==> src/rtl/ts_sync_lock_if.sv <==
// Byte stream in, aligned/framed byte stream out, for one TS channel.
interface ts_sync_lock_if;
   logic [7:0] byte_in;
   logic       byte_valid;
   logic [7:0] byte_out;
   logic       out_valid;
   logic       sop;
   logic       eop;
   logic       locked;
   logic       sync_err;

   modport master (
      output byte_in, byte_valid,
      input  byte_out, out_valid, sop, eop, locked, sync_err
   );

   modport slave (
      input  byte_in, byte_valid,
      output byte_out, out_valid, sop, eop, locked, sync_err
   );
endinterface

==> src/rtl/ts_sync_lock.sv <==
// MPEG-2 TS sync hunt/verify/lock with flywheel; forwards aligned bytes
// with sop/eop strobes once locked.
module ts_sync_lock #(
   parameter int         PKT_LEN    = 188,
   parameter logic [7:0] SYNC_BYTE  = 8'h47,
   parameter int         LOCK_CNT   = 3,
   parameter int         UNLOCK_CNT = 3
) (
   input  logic           clk,
   input  logic           rst,
   ts_sync_lock_if.slave  bus
);

   localparam int             PW       = $clog2(PKT_LEN);
   localparam logic [PW-1:0]  LAST     = PW'(PKT_LEN - 1);
   localparam logic [3:0]     LOCK_N   = 4'(LOCK_CNT);
   localparam logic [3:0]     UNLOCK_N = 4'(UNLOCK_CNT);

   typedef enum logic [1:0] {HUNT, VERIFY, LOCK} state_t;

   state_t        r_state;
   logic [PW-1:0] r_pos;
   logic [3:0]    r_good;
   logic [3:0]    r_miss;
   logic [7:0]    r_byte_out;
   logic          r_out_valid;
   logic          r_sop;
   logic          r_eop;
   logic          r_locked;
   logic          r_sync_err;

   logic          w_is_sync;
   logic          w_at_sync;
   logic [PW-1:0] w_pos_nxt;
   logic [3:0]    w_good_nxt;
   logic [3:0]    w_miss_nxt;

   assign w_is_sync  = (bus.byte_in == SYNC_BYTE);
   assign w_at_sync  = (r_pos == '0);
   assign w_pos_nxt  = (r_pos == LAST) ? '0 : r_pos + 1'b1;
   assign w_good_nxt = r_good + 4'd1;
   assign w_miss_nxt = r_miss + 4'd1;

   always_ff @(posedge clk or negedge rst) begin
      if (!rst) begin
         r_state     <= HUNT;
         r_pos       <= '0;
         r_good      <= '0;
         r_miss      <= '0;
         r_byte_out  <= '0;
         r_out_valid <= 1'b0;
         r_sop       <= 1'b0;
         r_eop       <= 1'b0;
         r_locked    <= 1'b0;
         r_sync_err  <= 1'b0;
      end else begin
         // Strobes are single-cycle; idle cycles only clear them.
         r_out_valid <= 1'b0;
         r_sop       <= 1'b0;
         r_eop       <= 1'b0;
         r_sync_err  <= 1'b0;
         if (bus.byte_valid) begin
            r_byte_out <= bus.byte_in;
            unique case (r_state)
               HUNT: begin
                  if (w_is_sync) begin
                     r_state <= VERIFY;
                     r_pos   <= PW'(1);
                     r_good  <= 4'd1;
                  end
               end
               VERIFY: begin
                  r_pos <= w_pos_nxt;
                  if (w_at_sync) begin
                     if (w_is_sync) begin
                        r_good <= w_good_nxt;
                        if (w_good_nxt == LOCK_N) begin
                           r_state     <= LOCK;
                           r_locked    <= 1'b1;
                           r_out_valid <= 1'b1;
                           r_sop       <= 1'b1;
                           r_miss      <= '0;
                        end
                     end else begin
                        r_state <= HUNT;
                        r_pos   <= '0;
                        r_good  <= '0;
                     end
                  end
               end
               LOCK: begin
                  r_pos       <= w_pos_nxt;
                  r_out_valid <= 1'b1;
                  r_sop       <= w_at_sync;
                  r_eop       <= (r_pos == LAST);
                  if (w_at_sync && !w_is_sync) begin
                     r_sync_err <= 1'b1;
                     r_miss     <= w_miss_nxt;
                     // Final miss drops lock and swallows the byte.
                     if (w_miss_nxt == UNLOCK_N) begin
                        r_state     <= HUNT;
                        r_pos       <= '0;
                        r_good      <= '0;
                        r_miss      <= '0;
                        r_locked    <= 1'b0;
                        r_out_valid <= 1'b0;
                        r_sop       <= 1'b0;
                     end
                  end else if (w_at_sync) begin
                     r_miss <= '0;
                  end
               end
               default: r_state <= HUNT;
            endcase
         end
      end
   end

   assign bus.byte_out  = r_byte_out;
   assign bus.out_valid = r_out_valid;
   assign bus.sop       = r_sop;
   assign bus.eop       = r_eop;
   assign bus.locked    = r_locked;
   assign bus.sync_err  = r_sync_err;

endmodule

==> src/flat_wrapper.sv <==
// flat-port wrapper written by rule: the top's interface ports become plain ports
module ts_sync_lock_flat 
#(
   parameter int         PKT_LEN    = 188,
   parameter logic [7:0] SYNC_BYTE  = 8'h47,
   parameter int         LOCK_CNT   = 3,
   parameter int         UNLOCK_CNT = 3
)
  (clk, rst, bus_byte_in, bus_byte_valid, bus_byte_out, bus_out_valid, bus_sop, bus_eop, bus_locked, bus_sync_err);
  ts_sync_lock_if bus_i ();
  input  logic clk;
  input  logic rst;
  input wire logic [$bits(bus_i.byte_in)-1:0] bus_byte_in;
  input wire logic [$bits(bus_i.byte_valid)-1:0] bus_byte_valid;
  output wire logic [$bits(bus_i.byte_out)-1:0] bus_byte_out;
  output wire logic [$bits(bus_i.out_valid)-1:0] bus_out_valid;
  output wire logic [$bits(bus_i.sop)-1:0] bus_sop;
  output wire logic [$bits(bus_i.eop)-1:0] bus_eop;
  output wire logic [$bits(bus_i.locked)-1:0] bus_locked;
  output wire logic [$bits(bus_i.sync_err)-1:0] bus_sync_err;
  assign bus_i.byte_in = bus_byte_in;
  assign bus_i.byte_valid = bus_byte_valid;
  assign bus_byte_out = bus_i.byte_out;
  assign bus_out_valid = bus_i.out_valid;
  assign bus_sop = bus_i.sop;
  assign bus_eop = bus_i.eop;
  assign bus_locked = bus_i.locked;
  assign bus_sync_err = bus_i.sync_err;
  ts_sync_lock #(.PKT_LEN(PKT_LEN), .SYNC_BYTE(SYNC_BYTE), .LOCK_CNT(LOCK_CNT), .UNLOCK_CNT(UNLOCK_CNT)) u_core (.clk(clk), .rst(rst), .bus(bus_i));
endmodule
==> config.mk <==
export PLATFORM = asap7
export DESIGN_NAME = ts_sync_lock_flat
export DESIGN_NICKNAME = d
export VERILOG_FILES = /design/src/rtl/ts_sync_lock_if.sv /design/src/rtl/ts_sync_lock.sv /design/src/flat_wrapper.sv
export SDC_FILE = /design/constraint.sdc
export NUM_CORES = 1
export LEC_CHECK = 0
export BUFFER_PORTS_ARGS = -buffer_cell BUFx4_ASAP7_75t_R
export CORE_UTILIZATION = 63
export CORNER = WC
export CTS_BUF_LIST = BUFx16f_ASAP7_75t_R
export CTS_CLUSTER_SIZE = 24
export DETAILED_ROUTE_END_ITERATION = 6
export GPL_TIMING_DRIVEN = 0
export PLACE_DENSITY = 0.88
export SETUP_SLACK_MARGIN = 2.0
export SLEW_MARGIN = 20
export SYNTH_ARGS = -nofsm -noshare
export SYNTH_HDL_FRONTEND = slang
export SYNTH_SLANG_ARGS = --single-unit
==> constraint.sdc <==
# times in ps, capacitances in fF
create_clock -name clk -period 790 [get_ports clk]
set_clock_uncertainty 5 [all_clocks]
set_input_delay 39.5 -clock clk [delete_from_list [all_inputs] [get_ports clk]]
set_output_delay 39.5 -clock clk [all_outputs]
set_load 2 [all_outputs]
Yosys cells after proc, flatten, opt, wreduce, memory -nomap -nowiden
Cells that the tools add are included.
- flip-flop bits (word level): 31
- bits in latches: 0
- memory bits (writable): 0
- ROM bits: 0
- input port bits: 11
- output and inout bits: 13
- word-level logic and storage cells: 87
- memories: 0
- add/subtract/negate cells: 3
- $mul: 0
- divide/modulo/power cells: 0
- magnitude comparators: 0
- equality and inequality tests: 14
- shifts and indexed selects: 0
- multiplexer cells: 49
- bitwise operators: 0
- reduce and logical (&&, ||, !) cells: 11
- operators with widths (operator ; number):
    $mux W8 ; 6
    $mux W4 ; 11
    $pmux W8 S3 ; 1
    $mux W1 ; 19
    $reduce_and A6 Y1 ; 3
    $mux W2 ; 6
    $ne A2 B1 Y1 const B ; 6
    $pmux W4 S3 ; 1
    $add A4 B1 Y4 const B ; 2
    $add A8 B1 Y8 const B ; 1
    $eq A4 B2 Y1 const B ; 2
    $eq A8 B7 Y1 const B ; 1
    $eq A8 B8 Y1 const B ; 1
    $logic_not A8 Y1 ; 1
    $pmux W4 S2 ; 1
    $reduce_and A7 Y1 ; 1
    $pmux W1 S2 ; 3
    $pmux W2 S3 ; 1
    $ne A3 B1 Y1 const B ; 1
    $ne A3 B3 Y1 const B ; 1
    $reduce_and A3 Y1 ; 1
    $reduce_bool A3 Y1 ; 1
    $eq A2 B1 Y1 const B ; 1
    $eq A2 B2 Y1 const B ; 1
    other kinds (4) ; 4

Depth between registers and ports, before layout
Gate-level depths: netlist of the first run.
- word-level depth: 7
- gate-level depth with buffers: 7
- depth with buffers taken out: 6

Least setup slack after synthesis of the first run
Ideal clock, no wire load.
- path kind: flip-flop to flip-flop
- from: register u_core.r_pos[6]
- to: register u_core.r_good[1]
- library setup time: 33.9 ps
- data arrival time: 425.5 ps
- data required time: 751.1 ps
- setup slack: 325.5 ps
- cell stages (with the launch flop): 8
- path buffers: 1
- period minus slack after synthesis: 464.5 ps
- cells stage by stage: DFFASRHQNx1 AND4x1 AND5x2 OA211x2 OA211x2 BUFx6f AND4x1 AO21x2
- cells in the longest elaborated chain, start to end: 4
- elaborated cells between the ends (all ways): 5
- classes of those cells: eq/ne (2); reduce/logical (3)
- ends and longest elaborated chain (element ; line ; source):
    start, declared ; ts_sync_lock.sv:22 ; logic [PW-1:0] r_pos;
    start signal, assigned ; ts_sync_lock.sv:73 ; r_pos <= w_pos_nxt;
    start signal, assigned ; ts_sync_lock.sv:92 ; r_pos <= w_pos_nxt;
    $logic_not A8 Y1 (*) ; ts_sync_lock.sv:39 ; assign w_at_sync = (r_pos == '0);
    $logic_and A1 B1 Y1 ; ts_sync_lock.sv:96 ; if (w_at_sync && !w_is_sync) begin
    $ne A2 B1 Y1 (no source line) ; n/a ;
    $reduce_and A6 Y1 (no source line) (*) ; n/a ;
    end signal, assigned ; ts_sync_lock.sv:76 ; r_good <= w_good_nxt;
    end, declared ; ts_sync_lock.sv:23 ; logic [3:0] r_good;
Every way passes the cells marked *; elsewhere a longest branch is shown, timed or not.
A chain may end at the register's enable or synchronous reset.

Worst setup path after layout of the first run
Ends and elaborated chain as after synthesis.

==> impl_metrics.toml, run 1 <==
[status]
status = "finished clean"

[setup_path]
startpoint = "u_core.r_pos[6]"
reg2reg_from = "u_core.r_pos[6]"
required_ps = 807
max_stage_delay_ps = 115
start_kind = "register"
slowest_stage = "DFFASRHQNx1"
cp_cell_sequence = "AND4x1 > AND5x2 > OA211x2 > OA211x2 > BUFx6f > AND4x1 > AO21x2"
reg2reg_slack_ps = 295
setup.worst_path.end_class = "register"
path_class = "register to register"
crit_arrival_ps = 512
cp_max_fo = 9

[routing]
viasPerCell = 6.31
wl_m4_um = 54
vias = 1912
m3_length_um = 234
routed_wl_um = 462
drt-initial-drc-count = 22
wl_per_cell_um = 1.52
ant_nets = 0
highest_layer = "M5"
drt_first_pass_iters = 2
remaining_drc_errors = 0
wl_m2_um = 160

[clock_network]
path_clk_slew_ps = 13
cts_tree = "done"
postCtsHoldBufs = 0
cts-htree-levels = 2
clockBufferDepth = 2
postCtsSetupRepairBufs = 0
numCtsBuffers = 5
clock-root-buffer = "BUFx16f"
insertion_delay_ps = 54
cts_resized = 0
clock_sinks = 31

[yosys]
ys_types = 30
syn_inst = 196
avgSynthCellArea_um2 = 0.134
synthArstFlopShare_pct = 100
synth_most_common_cell = "INVx1"
yosys_warnings = 1
synth_largest_area_cell = "DFFASRHQNx1"
synth_flop_cell = "DFFASRHQNx1"
synth_top_area_share_pct = 44.7
ys_seq_area_share_pct = 44.7
ys_top_cells_by_area = "DFFASRHQNx1, AO21x1, INVx1"
ys_ff_latch = 31
synth_area_um2 = 26.3
synth.top_cells.by_count = "INVx1, DFFASRHQNx1, AO21x1, NAND2x1"

[sta]
holdWs_ps = 2.90
max_slew_margin_pct = 66.4
fin_crit_ps = 495
fin_setup_tns_ps = 0
rsz0062_at_grt = "no"
hold_viol_final = 0
max_slew.worst_pin.slew_ps = 107
maxSlewViolCount = 0
setup_violations = 0
fmax_ghz = 2.02
period_share_pct = 62.7

[floorplanning]
die_y_um = 8.46
ioPinCount = 24
initial_core_util_pct = 65.9
core_area_um2 = 39.9
rows = 23
die-area_um2 = 71.6
die_w_um = 8.46

[power_and_ir_drop]
finalPower_uw = 132
p_leak_nw = 352
ir_drop_uv = 1790
powerDensity_mw_per_mm2 = 3980

[min_path]
min_path_type = "primary input to async pin"

[place]
hpwl_um = 352
gp_congestion = 0.530
numPortBuffers = 23

[layout]
synthToLayoutAreaGrowth_pct = 25.7
insertedDiodeCount = 0
nNetsFinal = 267
post-route-util_pct = 82.8
drive_gt1_share_pct = 28.0

[global_routing]
grt_pass1_wl_um = 763
grt_usage_pct = 8.59
grt_max_degree = 32
grt_pass1_vias = 1724
grt-ovfl-total = 0

[job]
maxCapViolCount = 0
-- placed cells by master (no fill, tap or decap) --
cell type,count
AND2x2,9
NAND3x1,1
XOR2x2,1
BUFx2,3
XNOR2x2,3
AND5x2,1
OA21x2,8
TIEHIx1,31
DFFASRHQNx1,31
BUFx6f,1
BUFx3,1
AO21x2,3
AND4x2,4
OAI21x1,7
OR5x1,1
BUFx4,23
INVx1,38
OR4x1,2
AO21x1,20
OR4x2,2
AOI21x1,4
AO32x1,2
OR2x2,3
NOR2x1,10
AO31x2,1
OA211x2,3
BUFx16f,5
AND4x1,8
AND3x1,10
OR3x1,6
AND5x1,1
INVx2,1
NAND2x1,13
-- stage by stage --
step | instances | setup WS (ps) | instance area (µm²)
5_1_grt | 303 | 287 | 33.1
3_5_place_dp | 295 | 298 | 31.3
2_1_floorplan | 226 | 326 | 27.6
3_3_place_gp | 295 | 303 | 31.3
4_1_cts | 303 | 296 | 33.1
6_report | 303 | 295 | 33.1
-- worst max-delay path, delay by kind of cell, from the launching register on --
| kind | cells | cell delay [ps] |
|---|---|---|
| buffers and inverters | 1 | 31 |
| and+or+nand+nor | 3 | 187 |
| DFF | 1 | 115 |
| AOI/OAI and AO/OA | 3 | 122 |
-- flip-flops by register name, summed over array words and instances (netlist names), 2 cells and up --
register,cells
u_core.r_miss,4
u_core.bus.byte_out,8
u_core.r_good,4
u_core.r_state,2
u_core.r_pos,8
-- final timing paths --
check	cells past startpoint	end
hold / removal	1	u_core.r_good[0]
max in group asynchronous	1	u_core.bus.byte_out[0]
hold reg to reg	1	u_core.r_pos[4]
setup reg to reg	7	u_core.r_good[1]
min in group clk	2	u_core.bus.byte_out[4]
setup / recovery	7	u_core.r_good[1]
-- layout make-up --
class	count	area [µm²]
multi-input combinational	123	12.5
sequential	31	11.8
fill	170	6.85
timing repair buffer	23	2.35
clock buffer	5	1.60
inverter	36	1.57
tie	31	1.36
tap	46	1.34
buffer	5	0.452
clock inverter	3	0.146
-- where the power goes --
part	internal [mW]	leakage [nW]	total (mW)	switching (mW)
clock network	0.0346	36.8	0.0494	0.0148
logic	0.0203	250	0.0405	0.0199
registers	0.0346	64.8	0.0417	0.00707
-- logic make-up after synthesis --
logic type      share of synthesized area, %
other cells                            0.166
compound gates                          18.9
buf+inv                                 7.71
flops                                   44.7
xor+xnor                                2.44
simple gates                            26.1
-- per-layer routing --
layer / vias up / global-route usage [%]
M1: 748 / -
M2: 1016 / 19.7
M3: 131 / 17.1
M4: 17 / 2.40
M5: 0 / 2.90
M6: 0 / 0
M7: - / 0
(Power assumes the default switching activity.)
==> run 2: changes to the inputs <==
--- a/config.mk
+++ b/config.mk
@@ -5,14 +5,15 @@
 export SDC_FILE = /design/constraint.sdc
 export NUM_CORES = 1
 export LEC_CHECK = 0
+export ABC_AREA = 1
 export BUFFER_PORTS_ARGS = -buffer_cell BUFx4_ASAP7_75t_R
-export CORE_UTILIZATION = 63
+export CORE_UTILIZATION = 54
 export CORNER = WC
 export CTS_BUF_LIST = BUFx16f_ASAP7_75t_R
 export CTS_CLUSTER_SIZE = 24
 export DETAILED_ROUTE_END_ITERATION = 6
 export GPL_TIMING_DRIVEN = 0
-export PLACE_DENSITY = 0.88
+export PLACE_DENSITY = 0.79
 export SETUP_SLACK_MARGIN = 2.0
 export SLEW_MARGIN = 20
 export SYNTH_ARGS = -nofsm -noshare
==> constraint.sdc (replaced) <==
# times in ps, capacitances in fF
create_clock -name clk -period 410 [get_ports clk]
set_clock_uncertainty 5 [all_clocks]
set_input_delay 20.5 -clock clk [delete_from_list [all_inputs] [get_ports clk]]
set_output_delay 20.5 -clock clk [all_outputs]
set_load 2 [all_outputs]
==> run 2 against run 1 <==
- synthesized cell count is 24% higher
- combinational power grew to 3.6 times the previous value
- total power is 140% higher
- synthesized area is 23% higher
- first-iteration DRC count is 23% higher
- critical endpoint is now u_core.r_state[1]
- design area is 24% higher
==> impl_metrics.toml, run 2 <==
[status]
status = "finished clean"

[place]
dp.cells = 353
pre_cts_slack_ps = -11.6
dpl-instance-area_um2 = 37.6
hpwl_um = 403
gp_congestion = 0.533
numPortBuffers = 23

[routing]
wl_per_cell_um = 1.42
vias = 2264
viasPerCell = 5.93
remaining_drc_errors = 0
drt-initial-drc-count = 27
ant_nets = 0
drt_first_pass_iters = 3
routed_wl_um = 544

[power_and_ir_drop]
switching_share_pct = 39.0
power_switching_uw = 124
powerDensity_mw_per_mm2 = 7760
ir_drop_uv = 4080
p_clk_share_pct = 31.1
seqPwrFrac_pct = 23.5
comb_power_share_pct = 45.4
internal_power_uw = 194
p_leak_nw = 464

[floorplanning]
rows = 28
core_area_um2 = 58.0
die_y_um = 9.74
initial_core_util_pct = 55.8
die_w_um = 9.74
ioPinCount = 24
die-area_um2 = 94.8

[yosys]
synth_most_common_cell = "INVx1"
ys_types = 30
synth.top_cells.by_count = "INVx1, DFFASRHQNx1, NOR2x1, NAND2x1, OAI21x1"
synth_flop_cell = "DFFASRHQNx1"
yosys_warnings = 1
synth_largest_area_cell = "DFFASRHQNx1"
avgSynthCellArea_um2 = 0.132
ys_ff_latch = 31
syn_inst = 244
synth_area_um2 = 32.3
ys_seq_area_share_pct = 36.4
synth_top_area_share_pct = 36.4
synthArstFlopShare_pct = 100
ys_top_cells_by_area = "DFFASRHQNx1, OAI21x1, NOR2x1"

[setup_path]
crit_arrival_ps = 412
path_class = "register to register"
required_ps = 429
cp_max_fo = 6
start_kind = "register"
setup.worst_path.end_class = "register"

[sta]
fin_setup_tns_ps = 0
setup_slack_ps = 16.4
fin_crit_ps = 394
max_slew.worst_pin.slew_ps = 111
setup_violations = 0
hold_viol_final = 0
max_slew_margin_pct = 65.4
fmax_ghz = 2.54
maxSlewViolCount = 0
rsz0062_at_grt = "no"
period_share_pct = 96.0
holdWs_ps = 6.02

[global_routing]
use_m3_pct = 13.4
grt_usage_pct = 7.30
grt_pass1_wl_um = 912
grt_max_degree = 32
use_m2_pct = 17.9
grt.busiest_layer = "M2"
grt_pass1_vias = 2025
grt-ovfl-total = 0
m4_usage_pct = 1.90

[layout]
nFillCells = 311
final_cell_mix = "INVx1, NOR2x1, DFFASRHQNx1, TIEHIx1"
register_area_um2 = 11.8
multiInputGateArea_um2 = 17.8
mostFrequentLayoutCell = "INVx1"
fin_area_um2 = 41.1
nNetsFinal = 336
final_cell_count_no_fill = 382
insertedDiodeCount = 0
drive_gt1_share_pct = 30.4
synthToLayoutAreaGrowth_pct = 27.2

[clock_network]
path_clk_slew_ps = 14
clock_sinks = 31
cts_tree = "done"
insertion_delay_ps = 55
clockBufferDepth = 2
cts-htree-levels = 2
numCtsBuffers = 5
clock-root-buffer = "BUFx16f"
cts_resized = 0

[job]
maxCapViolCount = 0

[min_path]
min_path_type = "primary input to async pin"
## run 2: worst max-delay path, cell delays in order (launching register included)
cell and delay, ps:
DFFASRHQNx1 107, INVx2 25, NAND2x1 23, NOR2x2 25
OAI21x1 32, OAI21x1 58, BUFx2 50, NAND3x1 17
NAND2x1 18
## run 2: cell families after synthesis
family	synth area share, %
and+or+nand+nor	33.5
AOI/OAI and AO/OA	18.0
buffers and inverters	8.53
DFF	36.4
xor gates and xnor gates	3.47
other	0.135
## run 2: final timing paths
check	from	end	slack, ps	depth (start not counted)
min reg2reg	u_core.bus.locked	u_core.bus.locked	91	3
max reg2reg	u_core.r_miss[1]	u_core.r_state[1]	16	8
max	u_core.r_miss[1]	u_core.r_state[1]	16	8
min	rst	u_core.bus.byte_out[7]	6	2
max in group asynchronous	rst	u_core.r_pos[6]	364	2
min in group clk	bus_byte_in[5]	u_core.bus.byte_out[5]	8	2
## run 2: metal layers
| metal | part of all wire (%) | wire [µm] | vias up |
|---|---|---|---|
| M6 | 0 | 0 | 0 |
| M4 | 8.8 | 48 | 22 |
| M7 | 0 | 0 | - |
| M2 | 39 | 212 | 1218 |
| M5 | 3.5 | 19 | 0 |
| M3 | 48 | 263 | 132 |
| M1 | - | - | 892 |
## run 2: timing repair
item                       CTS  global route
setup buffers                8            12
hold endpoints to repair    31             0
hold buffers                 1             0
pin swaps                    2             3
setup endpoints to repair   14             6
## run 2: layout make-up
| class | instances | share of cell area (%) |
|---|---|---|
| buffer | 6 | 1.77 |
| clock buffer | 5 | 3.90 |
| clock inverter | 3 | 0.461 |
| inverter | 43 | 4.93 |
| multi-input combinational | 163 | 43.2 |
| sequential | 31 | 28.6 |
| tap | 56 | 3.97 |
| tie | 31 | 3.30 |
| timing repair buffer | 44 | 9.89 |
## run 2: power by group through the flow
stage / Combinational (mW) / Clock [mW] / Sequential (mW)
after floorplan: 0.114 / 0 / 0.0769
final: 0.145 / 0.0992 / 0.0750
after detailed placement: 0.131 / 0 / 0.0784
after global routing: 0.152 / 0.102 / 0.0755
after CTS: 0.139 / 0.100 / 0.0751
after global placement: 0.130 / 0 / 0.0780
## run 2: stage by stage
stage | utilization [%] | total power [mW]
floorplan | - | 0.190
global placement | 64.9 | 0.208
detailed placement | 64.9 | 0.210
CTS | 69.3 | 0.314
global route | 71.0 | 0.330
finish | 71.0 | 0.319
